--- config.mk ---
export PLATFORM = asap7
export DESIGN_NAME = call_request_serializer
export DESIGN_NICKNAME = d
export VERILOG_FILES = /design/src/rtl/call_request_serializer.sv
export SDC_FILE = /design/constraint.sdc
export NUM_CORES = 1
export LEC_CHECK = 0
export BUFFER_PORTS_ARGS = -buffer_cell BUFx2_ASAP7_75t_R
export CAP_MARGIN = 20
export CORE_ASPECT_RATIO = 0.8
export CORE_MARGIN = 1
export CORE_UTILIZATION = 60
export CORNER = BC
export DETAILED_ROUTE_END_ITERATION = 10
export GPL_ROUTABILITY_DRIVEN = 1
export PLACE_DENSITY = 0.82
export SYNTH_ARGS = -nofsm -noshare
export SYNTH_HDL_FRONTEND = slang
export SYNTH_SLANG_ARGS = --single-unit
--- constraint.sdc ---
# times in ps, capacitances in fF
create_clock -name clk -period 680 [get_ports clk]
set_clock_uncertainty 10 [all_clocks]
set_input_delay 170 -clock clk [delete_from_list [all_inputs] [get_ports clk]]
set_output_delay 170 -clock clk [all_outputs]
set_load 1 [all_outputs]
--- src/rtl/call_request_serializer.sv ---
// Call-button front-end for the lift controller: synchronizes and debounces the floor buttons,
// latches accepted calls and presents them one at a time on req_floor.
module call_request_serializer #(
   parameter int unsigned NUM_FLOORS      = 8,
   parameter int unsigned DEBOUNCE_CYCLES = 16,
   parameter int unsigned HOLD_CYCLES     = 4
) (
   input  logic                  clk,
   input  logic                  reset,
   input  logic [NUM_FLOORS-1:0] btn,
   input  logic [2:0]            current_floor,
   input  logic                  door,
   input  logic                  emergency_stop,
   output logic [2:0]            req_floor,
   output logic                  req_strobe,
   output logic [NUM_FLOORS-1:0] pending,
   output logic [NUM_FLOORS-1:0] outstanding,
   output logic                  busy
);

   localparam int unsigned CntW  = $clog2(DEBOUNCE_CYCLES + 1);
   localparam int unsigned HoldW = $clog2(HOLD_CYCLES + 1);

   localparam logic [CntW-1:0]  DbMax    = CntW'(DEBOUNCE_CYCLES);
   localparam logic [CntW-1:0]  DbPre    = CntW'(DEBOUNCE_CYCLES - 1);
   localparam logic [HoldW-1:0] HoldInit = HoldW'(HOLD_CYCLES);

   typedef enum logic [1:0] {
      StIdle,
      StIssue,
      StHold
   } state_e;

   state_e                  state_q, state_d;
   logic [NUM_FLOORS-1:0]   btn_meta_q, btn_sync_q;
   logic [CntW-1:0]         cnt_q [NUM_FLOORS];
   logic [CntW-1:0]         cnt_d [NUM_FLOORS];
   logic [NUM_FLOORS-1:0]   accept;
   logic [NUM_FLOORS-1:0]   served;
   logic [NUM_FLOORS-1:0]   pending_q, pending_d;
   logic [NUM_FLOORS-1:0]   outstanding_q, outstanding_d;
   logic [NUM_FLOORS-1:0]   skip_mask;
   logic [NUM_FLOORS-1:0]   cand;
   logic [2:0]              last_issued_q, last_issued_d;
   logic [2:0]              sel_q, sel_d;
   logic [2:0]              sel_floor;
   logic [2:0]              scan;
   logic                    sel_found;
   logic [HoldW-1:0]        hold_q, hold_d;
   logic [2:0]              req_floor_q, req_floor_d;
   logic                    req_strobe_q, req_strobe_d;
   logic                    issue;

   // Two-flop synchronizer on the raw buttons
   always_ff @(posedge clk or negedge reset) begin
      if (!reset) begin
         btn_meta_q <= '0;
         btn_sync_q <= '0;
      end else begin
         btn_meta_q <= btn;
         btn_sync_q <= btn_meta_q;
      end
   end

   // Accept fires on the edge where the counter steps from DbPre to DbMax, so once per press
   always_comb begin
      accept = '0;
      for (int i = 0; i < NUM_FLOORS; i++) begin
         cnt_d[i] = cnt_q[i];
         if (!btn_sync_q[i]) begin
            cnt_d[i] = '0;
         end else if (cnt_q[i] != DbMax) begin
            cnt_d[i] = cnt_q[i] + CntW'(1);
         end
         accept[i] = btn_sync_q[i] && (cnt_q[i] == DbPre);
      end
   end

   always_ff @(posedge clk or negedge reset) begin
      if (!reset) begin
         for (int i = 0; i < NUM_FLOORS; i++) begin
            cnt_q[i] <= '0;
         end
      end else begin
         for (int i = 0; i < NUM_FLOORS; i++) begin
            cnt_q[i] <= cnt_d[i];
         end
      end
   end

   assign served = door ? (NUM_FLOORS'(1) << current_floor) : '0;

   // The lift only reacts to a change on req_floor, so re-issuing last_issued is pointless
   // unless it is still outstanding.
   assign skip_mask = (NUM_FLOORS'(1) << last_issued_q) & ~outstanding_q;
   assign cand      = pending_q & ~skip_mask;

   always_comb begin
      sel_found = 1'b0;
      sel_floor = '0;
      scan      = '0;
      for (int i = 1; i <= 8; i++) begin
         scan = current_floor + 3'(i);
         if (!sel_found && cand[scan]) begin
            sel_found = 1'b1;
            sel_floor = scan;
         end
      end
   end

   always_comb begin
      state_d       = state_q;
      sel_d         = sel_q;
      hold_d        = hold_q;
      req_floor_d   = req_floor_q;
      req_strobe_d  = 1'b0;
      last_issued_d = last_issued_q;
      issue         = 1'b0;
      unique case (state_q)
         StIdle: begin
            if (!emergency_stop && sel_found) begin
               sel_d   = sel_floor;
               state_d = StIssue;
            end
         end
         StIssue: begin
            req_floor_d   = sel_q;
            req_strobe_d  = 1'b1;
            last_issued_d = sel_q;
            hold_d        = HoldInit;
            issue         = 1'b1;
            state_d       = StHold;
         end
         StHold: begin
            hold_d = hold_q - HoldW'(1);
            if (hold_q == HoldW'(1)) begin
               state_d = StIdle;
            end
         end
         default: begin
            state_d = StIdle;
         end
      endcase
   end

   // Served beats a same-cycle accept, and also beats the outstanding set from an issue
   always_comb begin
      pending_d     = pending_q | (accept & ~outstanding_q & ~served);
      outstanding_d = outstanding_q;
      if (issue) begin
         pending_d[sel_q]     = 1'b0;
         outstanding_d[sel_q] = 1'b1;
      end
      outstanding_d = outstanding_d & ~served;
   end

   always_ff @(posedge clk or negedge reset) begin
      if (!reset) begin
         state_q       <= StIdle;
         sel_q         <= '0;
         hold_q        <= '0;
         req_floor_q   <= '0;
         req_strobe_q  <= 1'b0;
         last_issued_q <= '0;
         pending_q     <= '0;
         outstanding_q <= '0;
      end else begin
         state_q       <= state_d;
         sel_q         <= sel_d;
         hold_q        <= hold_d;
         req_floor_q   <= req_floor_d;
         req_strobe_q  <= req_strobe_d;
         last_issued_q <= last_issued_d;
         pending_q     <= pending_d;
         outstanding_q <= outstanding_d;
      end
   end

   assign req_floor   = req_floor_q;
   assign req_strobe  = req_strobe_q;
   assign pending     = pending_q;
   assign outstanding = outstanding_q;
   assign busy        = (state_q != StIdle);

endmodule

==> parameters.txt, run 1 <==
Parameter                              Value

STA
  RSZ-0062 raised after global routing ... false
  Worst Slack Setup Final ... 267.3 ps
  Ratio of final minimum period to clock period ... 0.6070
  Max frequency ... 2.423 GHz
  Setup violations, final ... 0
  Crit path time final ... 412.7 ps
  Tightest slew margin relative to the limit ... 0.5594
  Slew @ Worst Pin ... 141.0 ps
  Number of failing hold endpoints at the final stage ... 0
  Worst hold-check slack ... 17.92 ps
  Aggregate negative setup slack ... 0 ps
  Slew Viols, Final ... 0

Pwr
  Leakage ... 35.45 nW
  Power Dens Cells ... 7908 nW/um^2
  Maximum resistive drop on vdd ... 0.002406 V

Detailed routing
  Violation count after the first detailed-routing iteration ... 125
  Average routed wire per standard cell ... 1.933 um
  Number of vias per cell after detailed routing ... 7.274
  Remaining DRCs ... 0
  Antenna violation net count after detailed routing ... 0
  Vias ... 4750
  M2 Wirelength ... 426 um
  Pre-antenna DRT Iters ... 4
  Routed wl M4 ... 154 um
  Final Routed Wirelength ... 1.262 mm
  WL M3 ... 643 um

Synth
  Cell area after synthesis ... 66.66 sq um
  Leading area contributor after synthesis ... DFFASRHQNx1_ASAP7_75t_R
  Cells after Synth ... 461
  Post-synthesis cell type count ... 38
  Average footprint of a synthesized cell ... 0.1446 sq um
  Top-area cell type share of the netlist area ... 0.4777
  Area contributors post-synth ... DFFASRHQNx1_ASAP7_75t_R, AND3x1_ASAP7_75t_R, AND2x2_ASAP7_75t_R
  Most used flip-flop cell after synthesis ... DFFASRHQNx1_ASAP7_75t_R
  Flip-flop and latch count after synthesis ... 84
  Part of the Yosys area used for sequential elements ... 0.4777
  Share of flip-flops with an asynchronous set or reset after synthesis ... 1.000
  Number of warnings reported in the yosys synthesis log ... 1

Cells and area
  Final Instance Count excl. Fillers ... 653
  NumNets Final ... 595
  Final core occ ... 0.7055
  Area added between synthesis and finish ... 13.84%
  Final antenna diode count ... 0
  Share of final-layout standard cells stronger than drive strength 1 ... 0.2632
  Filler cell count in the final layout ... 558

Setup path
  Worst EP arrival ... 438 ps
  Required time worst endpoint ... 705 ps
  Critical register-to-register path endpoint ... sel_q[2]
  Type of the worst setup path ... input pin to register
  Worst-path cell with the longest stage delay ... INVx1_ASAP7_75t_R
  Cell-by-cell listing of the critical path ... BUFx2 -> INVx1 -> AND2x2 -> AO32x1 -> AOI221x1 -> AND5x2 -> AO21x2 -> AO221x1 -> OA22x2
  Critical Path Max Stage Delay ... 42 ps
  Crit path capture type ... register
  Reg-to-reg slack, setup ... 352 ps
  Reg-to-reg startpoint ... req_floor[2]
  CP max FO ... 23
  Worst setup SP type ... input pin
  Reg2Reg Depth ... 9

Placement
  Number of cells after detailed placement ... 637
  HPWL reported at the end of detailed placement ... 964.8 um
  Final Wtd Congestion ... 0.5767
  Count of input and output buffers ... 35
  Pre-CTS WS ... 224.0 ps

Floorplanning
  Overall die area ... 157.5 sq um
  Die height ... 11.43 um
  Boundary Pins ... 36
  Initial core utilization ... 0.6197
  Row cnt ... 34
  Floorplan die width ... 13.78 um
  Floorplan Core Area ... 107.6 sq um

Clocking
  CTS H-Tree Depth ... 3
  Cts hold-fix bufs ... 0
  CTS tree ... done
  Number of setup buffers added after CTS ... 0
  CTS Buffer Depth ... 2
  Number of clock buffers inserted by TritonCTS ... 9
  Post-cts resize count ... 0
  Root Buffer Master ... BUFx4_ASAP7_75t_R
  Skew-Pair Late Insertion Delay ... 49 ps
  TritonCTS Sinks ... 84
  Clk slew on worst S/H paths ... 22 ps

Global routing
  First-pass GRT wire length ... 2.037 mm
  Total global-route track usage ... 0.09870
  Congestion Overflow GR ... 0
  Via count of the first global-routing pass ... 4284
  Maximum number of pins on one net before global-route repair ... 44

Worst hold path
  Number of cells on the worst hold path ... 1
  Startpoint of the lowest-slack hold path ... btn_meta_q[3]
  Min-Delay Endpoint ... btn_sync_q[3]
  Path type of the worst min-delay path ... register to register

Flow run
  Max_cap viols ... 0

Run status
  Run status ... complete, no violations
state kept, by name, indices dropped and copies added, names as in the netlist:
name         count
outstanding      8
req_strobe       1
btn_meta_q       8
state_q          2
cnt_q           40
req_floor        3
pending          8
sel_q            3
hold_q           3
btn_sync_q       8
cells in the mapped netlist (6+ instances only):
master / instances
OR5x1_ASAP7_75t_R: 6
AO32x1_ASAP7_75t_R: 20
AOI22x1_ASAP7_75t_R: 7
OA21x2_ASAP7_75t_R: 13
AND4x1_ASAP7_75t_R: 13
INVx1_ASAP7_75t_R: 73
NAND2x1_ASAP7_75t_R: 23
NOR2x1_ASAP7_75t_R: 14
BUFx2_ASAP7_75t_R: 8
AO21x1_ASAP7_75t_R: 13
OAI21x1_ASAP7_75t_R: 11
DFFASRHQNx1_ASAP7_75t_R: 84
AND3x1_ASAP7_75t_R: 40
AND2x2_ASAP7_75t_R: 38
OR2x2_ASAP7_75t_R: 13
XNOR2x2_ASAP7_75t_R: 11
XOR2x2_ASAP7_75t_R: 8
OR4x1_ASAP7_75t_R: 9
OR3x1_ASAP7_75t_R: 17
where the power goes:
group,switching [mW],total [mW],leakage (nW),internal [mW]
Combinational,0.134,0.251,24.9,0.118
Clock,0.0672,0.117,1.29,0.0496
Sequential,0.0457,0.232,9.27,0.186
Total,0.246,0.600,35.5,0.354
cells by family (layout without fill, tap and decap cells):
logic type / after synthesis / in the layout / share of synthesized area
buffers and inverters: 92 / 133 / 0.06955
AOI/OAI and AO/OA: 90 / 90 / 0.1651
and+or+nand+nor: 175 / 175 / 0.2413
xor gates and xnor gates: 19 / 19 / 0.04571
DFF: 84 / 84 / 0.4777
other: 1 / 84 / 0.0006562
layout by cell type (no fill, tap or decap), types with 6 or more instances in the layout:
master	instances
OAI21x1_ASAP7_75t_R	11
AO32x1_ASAP7_75t_R	20
OR4x1_ASAP7_75t_R	9
TIEHIx1_ASAP7_75t_R	84
NAND2x1_ASAP7_75t_R	23
XOR2x2_ASAP7_75t_R	8
OR2x2_ASAP7_75t_R	13
AO21x1_ASAP7_75t_R	13
BUFx4_ASAP7_75t_R	9
XNOR2x2_ASAP7_75t_R	11
OA21x2_ASAP7_75t_R	13
BUFx2_ASAP7_75t_R	37
AND2x2_ASAP7_75t_R	38
AND3x1_ASAP7_75t_R	40
DFFASRHQNx1_ASAP7_75t_R	84
AOI22x1_ASAP7_75t_R	7
OR5x1_ASAP7_75t_R	6
AND4x1_ASAP7_75t_R	13
OR3x1_ASAP7_75t_R	17
INVx1_ASAP7_75t_R	73
NOR2x1_ASAP7_75t_R	14
worst max-delay path by stage:
stage                          start        to  slack, ps
CTS                 current_floor[1]  sel_q[2]        275
finish              current_floor[1]  sel_q[2]        267
floorplan           current_floor[2]  sel_q[2]        269
global route        current_floor[1]  sel_q[2]        264
detailed placement  current_floor[1]  sel_q[2]        224
global placement    current_floor[1]  sel_q[2]        230
critical path, delay by kind of cell:
family	cells	cell delay, ps
compound gates	5	115
buf+inv	2	77
simple gates	2	70
through the flow:
stage | cell area, sq um | power, mW
after CTS | 75.89 | 0.5981
after global placement | 74.01 | 0.4793
after floorplan | 70.29 | 0.4326
final | 75.89 | 0.6001
after detailed placement | 74.01 | 0.4832
after global routing | 75.89 | 0.6180
layout make-up:
type | count | area [sq um] | area share
tap | 68 | 1.983 | 0.02613
timing repair buffer | 36 | 2.639 | 0.03477
clock inverter | 4 | 0.5832 | 0.007685
tie | 84 | 3.674 | 0.04841
multi-input combinational | 284 | 30.14 | 0.3971
inverter | 81 | 3.732 | 0.04918
clock buffer | 12 | 1.298 | 0.01710
sequential | 84 | 31.84 | 0.4196
per-layer routing:
layer | vias up | part of all wire | GRT usage
M7 | - | 0 | 0
M4 | 43 | 0.12 | 0.03410
M6 | 0 | 0 | 0
M3 | 357 | 0.51 | 0.1975
M2 | 2614 | 0.34 | 0.2281
M1 | 1736 | - | -
M5 | 0 | 0.029 | 0.02556
Power figures use the tool's default switching activity.
==> inputs of run 2 (changes only) <==
ABC_AREA = 1   (was not set)
clock period = 385 ps   (was 680 ps; I/O delays follow)
==> run 2 against run 1 <==
Net effect: worst setup slack got worse by 220 ps; global-route usage grew 0.17 points; largest cell class is now multi-input combinational cells; flip-flop and latch count is the same; critical endpoint unchanged; highest routed layer is now M6; non-clock buffer count increased by 4; hold slack gained 2.0 ps; sequential power grew 78%.
==> parameters.txt, run 2 <==
Parameter                              Value

Detailed routing
  Final Routed Wirelength ... 1.333 mm (was 1.262 mm)
  Antenna violation net count after detailed routing ... 0 (unchanged)
  Number of vias per cell after detailed routing ... 6.687 (was 7.274)
  Pre-antenna DRT Iters ... 3 (was 4)
  Violation count after the first detailed-routing iteration ... 83 (was 125)
  Vias ... 5015 (was 4750)
  Average routed wire per standard cell ... 1.777 um (was 1.933 um)
  Remaining DRCs ... 0 (unchanged)

Clocking
  CTS tree ... done (unchanged)
  Skew-Pair Late Insertion Delay ... 49 ps (about the same)
  Root Buffer Master ... BUFx4_ASAP7_75t_R (unchanged)
  CTS H-Tree Depth ... 3 (unchanged)
  Post-cts resize count ... 0 (unchanged)
  Cts hold-fix bufs ... 0 (unchanged)
  Number of clock buffers inserted by TritonCTS ... 9 (unchanged)
  Clk slew on worst S/H paths ... 20 ps (was 22 ps)
  Number of setup buffers added after CTS ... 0 (unchanged)
  TritonCTS Sinks ... 84 (unchanged)
  CTS Buffer Depth ... 2 (unchanged)

Cells and area
  Share of final-layout standard cells stronger than drive strength 1 ... 0.1962 (was 0.2632)
  Commonest non-fill, non-tap cell in the layout ... INVx1_ASAP7_75t_R
  Final antenna diode count ... 0 (unchanged)
  Leading cell types in the layout, fill and taps excluded ... INVx1_ASAP7_75t_R, DFFASRHQNx1_ASAP7_75t_R, TIEHIx1_ASAP7_75t_R (was DFFASRHQNx1_ASAP7_75t_R, TIEHIx1_ASAP7_75t_R, INVx1_ASAP7_75t_R)
  Top reg by flops ... cnt_q (unchanged)
  Flip-flop count of the largest register, all copies and words added ... 40 (unchanged)
  Area added between synthesis and finish ... 13.51% (was 13.84%)
  Filler cell count in the final layout ... 620 (was 558)
  NumNets Final ... 689 (was 595)
  Final core occ ... 0.6931 (was 0.7055)

Synth
  Number of warnings reported in the yosys synthesis log ... 1 (unchanged)
  Average footprint of a synthesized cell ... 0.1333 sq um (was 0.1446 sq um)
  Part of the Yosys area used for sequential elements ... 0.4358 (was 0.4777)
  Most frequent cells after synthesis ... INVx1_ASAP7_75t_R, DFFASRHQNx1_ASAP7_75t_R, NAND2x1_ASAP7_75t_R, AND3x1_ASAP7_75t_R, NOR2x1_ASAP7_75t_R (was DFFASRHQNx1_ASAP7_75t_R, INVx1_ASAP7_75t_R, AND3x1_ASAP7_75t_R, AND2x2_ASAP7_75t_R, NAND2x1_ASAP7_75t_R)
  Most used flip-flop cell after synthesis ... DFFASRHQNx1_ASAP7_75t_R (unchanged)
  Cell with the most instances after synthesis ... INVx1_ASAP7_75t_R (was DFFASRHQNx1_ASAP7_75t_R)
  Cell area after synthesis ... 73.08 sq um (was 66.66 sq um)
  Post-synthesis cell type count ... 36 (was 38)
  Cells after Synth ... 548 (was 461)
  Leading area contributor after synthesis ... DFFASRHQNx1_ASAP7_75t_R (unchanged)
  Flip-flop and latch count after synthesis ... 84 (unchanged)
  Area contributors post-synth ... DFFASRHQNx1_ASAP7_75t_R, NAND2x1_ASAP7_75t_R, AND3x1_ASAP7_75t_R (was DFFASRHQNx1_ASAP7_75t_R, AND3x1_ASAP7_75t_R, AND2x2_ASAP7_75t_R)
  Top-area cell type share of the netlist area ... 0.4358 (was 0.4777)
  Share of flip-flops with an asynchronous set or reset after synthesis ... 1.000 (unchanged)

STA
  Ratio of final minimum period to clock period ... 0.8827
  RSZ-0062 raised after global routing ... false (unchanged)
  Crit path time final ... 339.8 ps
  Number of failing hold endpoints at the final stage ... 0 (unchanged)
  Setup violations, final ... 0 (unchanged)
  Aggregate negative setup slack ... 0 ps (unchanged)
  Slew @ Worst Pin ... 143.1 ps (was 141.0 ps)
  Slew Viols, Final ... 0 (unchanged)
  Worst hold-check slack ... 19.91 ps (was 17.92 ps)
  Tightest slew margin relative to the limit ... 0.5530 (was 0.5594)
  Worst Slack Setup Final ... 45.15 ps (was 267.3 ps)
  Max frequency ... 2.942 GHz

Run status
  Run status ... complete, no violations (unchanged)

Setup path
  Reg2Reg Depth ... 13 (was 9)
  Reg-to-reg slack, setup ... 45 ps (was 352 ps)
  Critical Path Max Stage Delay ... 83 ps (was 42 ps)
  Worst setup SP type ... register (was input pin)
  Worst-path cell with the longest stage delay ... DFFASRHQNx1_ASAP7_75t_R (was INVx1_ASAP7_75t_R)
  Required time worst endpoint ... 411 ps (was 705 ps)
  Cell-by-cell listing of the critical path ... INVx2 -> NAND2x1 -> OAI21x1 -> NAND2x1 -> AOI21x1 -> OAI21x1 -> NAND2x2 -> NAND3x2 -> NOR3x2 -> NAND3x2 -> OAI21x1 -> AND2x2 -> AOI21x1 (was BUFx2 -> INVx1 -> AND2x2 -> AO32x1 -> AOI221x1 -> AND5x2 -> AO21x2 -> AO221x1 -> OA22x2)
  Cell occurring most often along the worst timing path ... OAI21x1_ASAP7_75t_R
  Top Family by Delay on Critical Path ... simple AND/OR/NAND/NOR gates (was compound AO/OA/AOI/OAI gates)
  Critical register-to-register path endpoint ... sel_q[2] (unchanged)
  WP buf/inv ... 1 (was 2)
  CP max FO ... 12 (was 23)
  Crit path capture type ... register (unchanged)
  Worst EP arrival ... 366 ps (was 438 ps)
  Type of the worst setup path ... register to register (was input pin to register)
  Reg-to-reg startpoint ... req_floor[2] (unchanged)

Pwr
  Net switching power ... 539.1 uW (was 246.4 uW)
  Comb pwr share ... 0.470 (was 0.419)
  Switching power share of the total ... 0.4622 (was 0.4106)
  Power Internal ... 627.3 uW (was 353.7 uW)
  Power Dens Cells ... 14060 nW/um^2 (was 7908 nW/um^2)
  Maximum resistive drop on vdd ... 0.004619 V (was 0.002406 V)
  Sequential power share ... 0.353 (was 0.387)
  Leakage ... 40.60 nW (was 35.45 nW)
  Share of power burned in the clock network ... 0.177 (was 0.195)

Placement
  Pre-CTS WS ... 14.11 ps (was 224.0 ps)
  Count of input and output buffers ... 35 (unchanged)
  HPWL reported at the end of detailed placement ... 1.058 mm (was 964.8 um)
  Final Wtd Congestion ... 0.6095 (was 0.5767)

Worst hold path
  Startpoint of the lowest-slack hold path ... btn_meta_q[2] (was btn_meta_q[3])
  Number of cells on the worst hold path ... 1 (unchanged)
  Min-Delay Endpoint ... btn_sync_q[2] (was btn_sync_q[3])
  Path type of the worst min-delay path ... register to register (unchanged)

Global routing
  Maximum number of pins on one net before global-route repair ... 85 (was 44)
  First-pass GRT wire length ... 2.191 mm (was 2.037 mm)
  Congestion Overflow GR ... 0 (unchanged)
  Total global-route track usage ... 0.1004 (was 0.09870)
  Via count of the first global-routing pass ... 4648 (was 4284)

Floorplanning
  Floorplan die width ... 14.34 um (was 13.78 um)
  Die height ... 11.87 um (was 11.43 um)
  Row cnt ... 36 (was 34)
  Floorplan Core Area ... 119.7 sq um (was 107.6 sq um)
  Boundary Pins ... 36 (unchanged)
  Initial core utilization ... 0.6106 (was 0.6197)
  Overall die area ... 170.2 sq um (was 157.5 sq um)

Flow run
  Max_cap viols ... 0 (unchanged)
-- run 2: changes by cell type in the layout (fill, tap and decap cells not counted), moves of 14 or more --
cell	previous run	this run
INVx1_ASAP7_75t_R	73	100
AND2x2_ASAP7_75t_R	38	22
OAI21x1_ASAP7_75t_R	11	25
AO32x1_ASAP7_75t_R	20	0
NAND2x1_ASAP7_75t_R	23	69
AND3x1_ASAP7_75t_R	40	54
NOR2x1_ASAP7_75t_R	14	45
OR3x1_ASAP7_75t_R	17	1
AOI21x1_ASAP7_75t_R	5	39
-- run 2: layout make-up --
type / count / area (sq um) / area share
flip-flops and latches: 84 / 31.84 / 0.3839
clock buffers: 11 / 1.268 / 0.01529
well taps: 72 / 2.100 / 0.02531
multi-input cells: 346 / 35.20 / 0.4243
inverters: 109 / 5.220 / 0.06293
tie cells: 84 / 3.674 / 0.04430
clock inverters: 4 / 0.5978 / 0.007207
repair buffers: 40 / 3.047 / 0.03674
-- run 2: cell families (layout without fill, tap and decap cells) --
logic type / Yosys count / count (layout) / synth area share
and+or+nand+nor: 228 / 228 / 0.3051
buffers and inverters: 117 / 164 / 0.08200
AOI/OAI and AO/OA: 115 / 115 / 0.1700
DFF: 84 / 84 / 0.4358
xor gates and xnor gates: 3 / 3 / 0.006584
other: 1 / 84 / 0.0005986
-- run 2: worst reg2reg max path: cells and delay by family (launching register included) --
kind                   cells  stage delay, ps
AO/OA/AOI/OAI              5              78
AND/OR/NAND/NOR            7             129
flip-flops                 1              83
buffers and inverters      1              28
-- run 2: worst max-delay path by stage --
stage,from,cells after the start,endpoint,slack (ps)
final,req_floor[2],13,sel_q[2],45
after floorplan,current_floor[1],13,sel_q[2],56
after global placement,current_floor[1],14,sel_q[2],21
after global routing,req_floor[2],13,sel_q[2],31
after CTS,req_floor[2],13,sel_q[2],48
after detailed placement,current_floor[1],14,sel_q[2],14
-- run 2: layer usage --
| metal | up-vias | routed length [um] | global-route usage |
|---|---|---|---|
| M1 | 1913 | - | - |
| M2 | 2735 | 501 | 0.2391 |
| M3 | 334 | 647 | 0.2000 |
| M5 | 2 | 22 | 0.01829 |
| M7 | - | 0 | 0 |
| M4 | 31 | 157 | 0.03205 |
| M6 | 0 | 4 | 0.003261 |
-- run 2: power by group through the flow --
stage	combinational (mW)	clock [mW]	sequential (mW)
5_1_grt	0.573	0.218	0.417
2_1_floorplan	0.472	0	0.392
6_report	0.548	0.206	0.412
3_3_place_gp	0.539	0	0.416
3_5_place_dp	0.545	0	0.418
4_1_cts	0.547	0.209	0.411
-- run 2: stage by stage --
step	instances	power [mW]	area, sq um
6_report	750	1.166	82.95
5_1_grt	750	1.207	82.95
4_1_cts	750	1.167	82.95
3_5_place_dp	735	0.9628	81.08
2_1_floorplan	631	0.8634	76.71
3_3_place_gp	735	0.9546	81.08
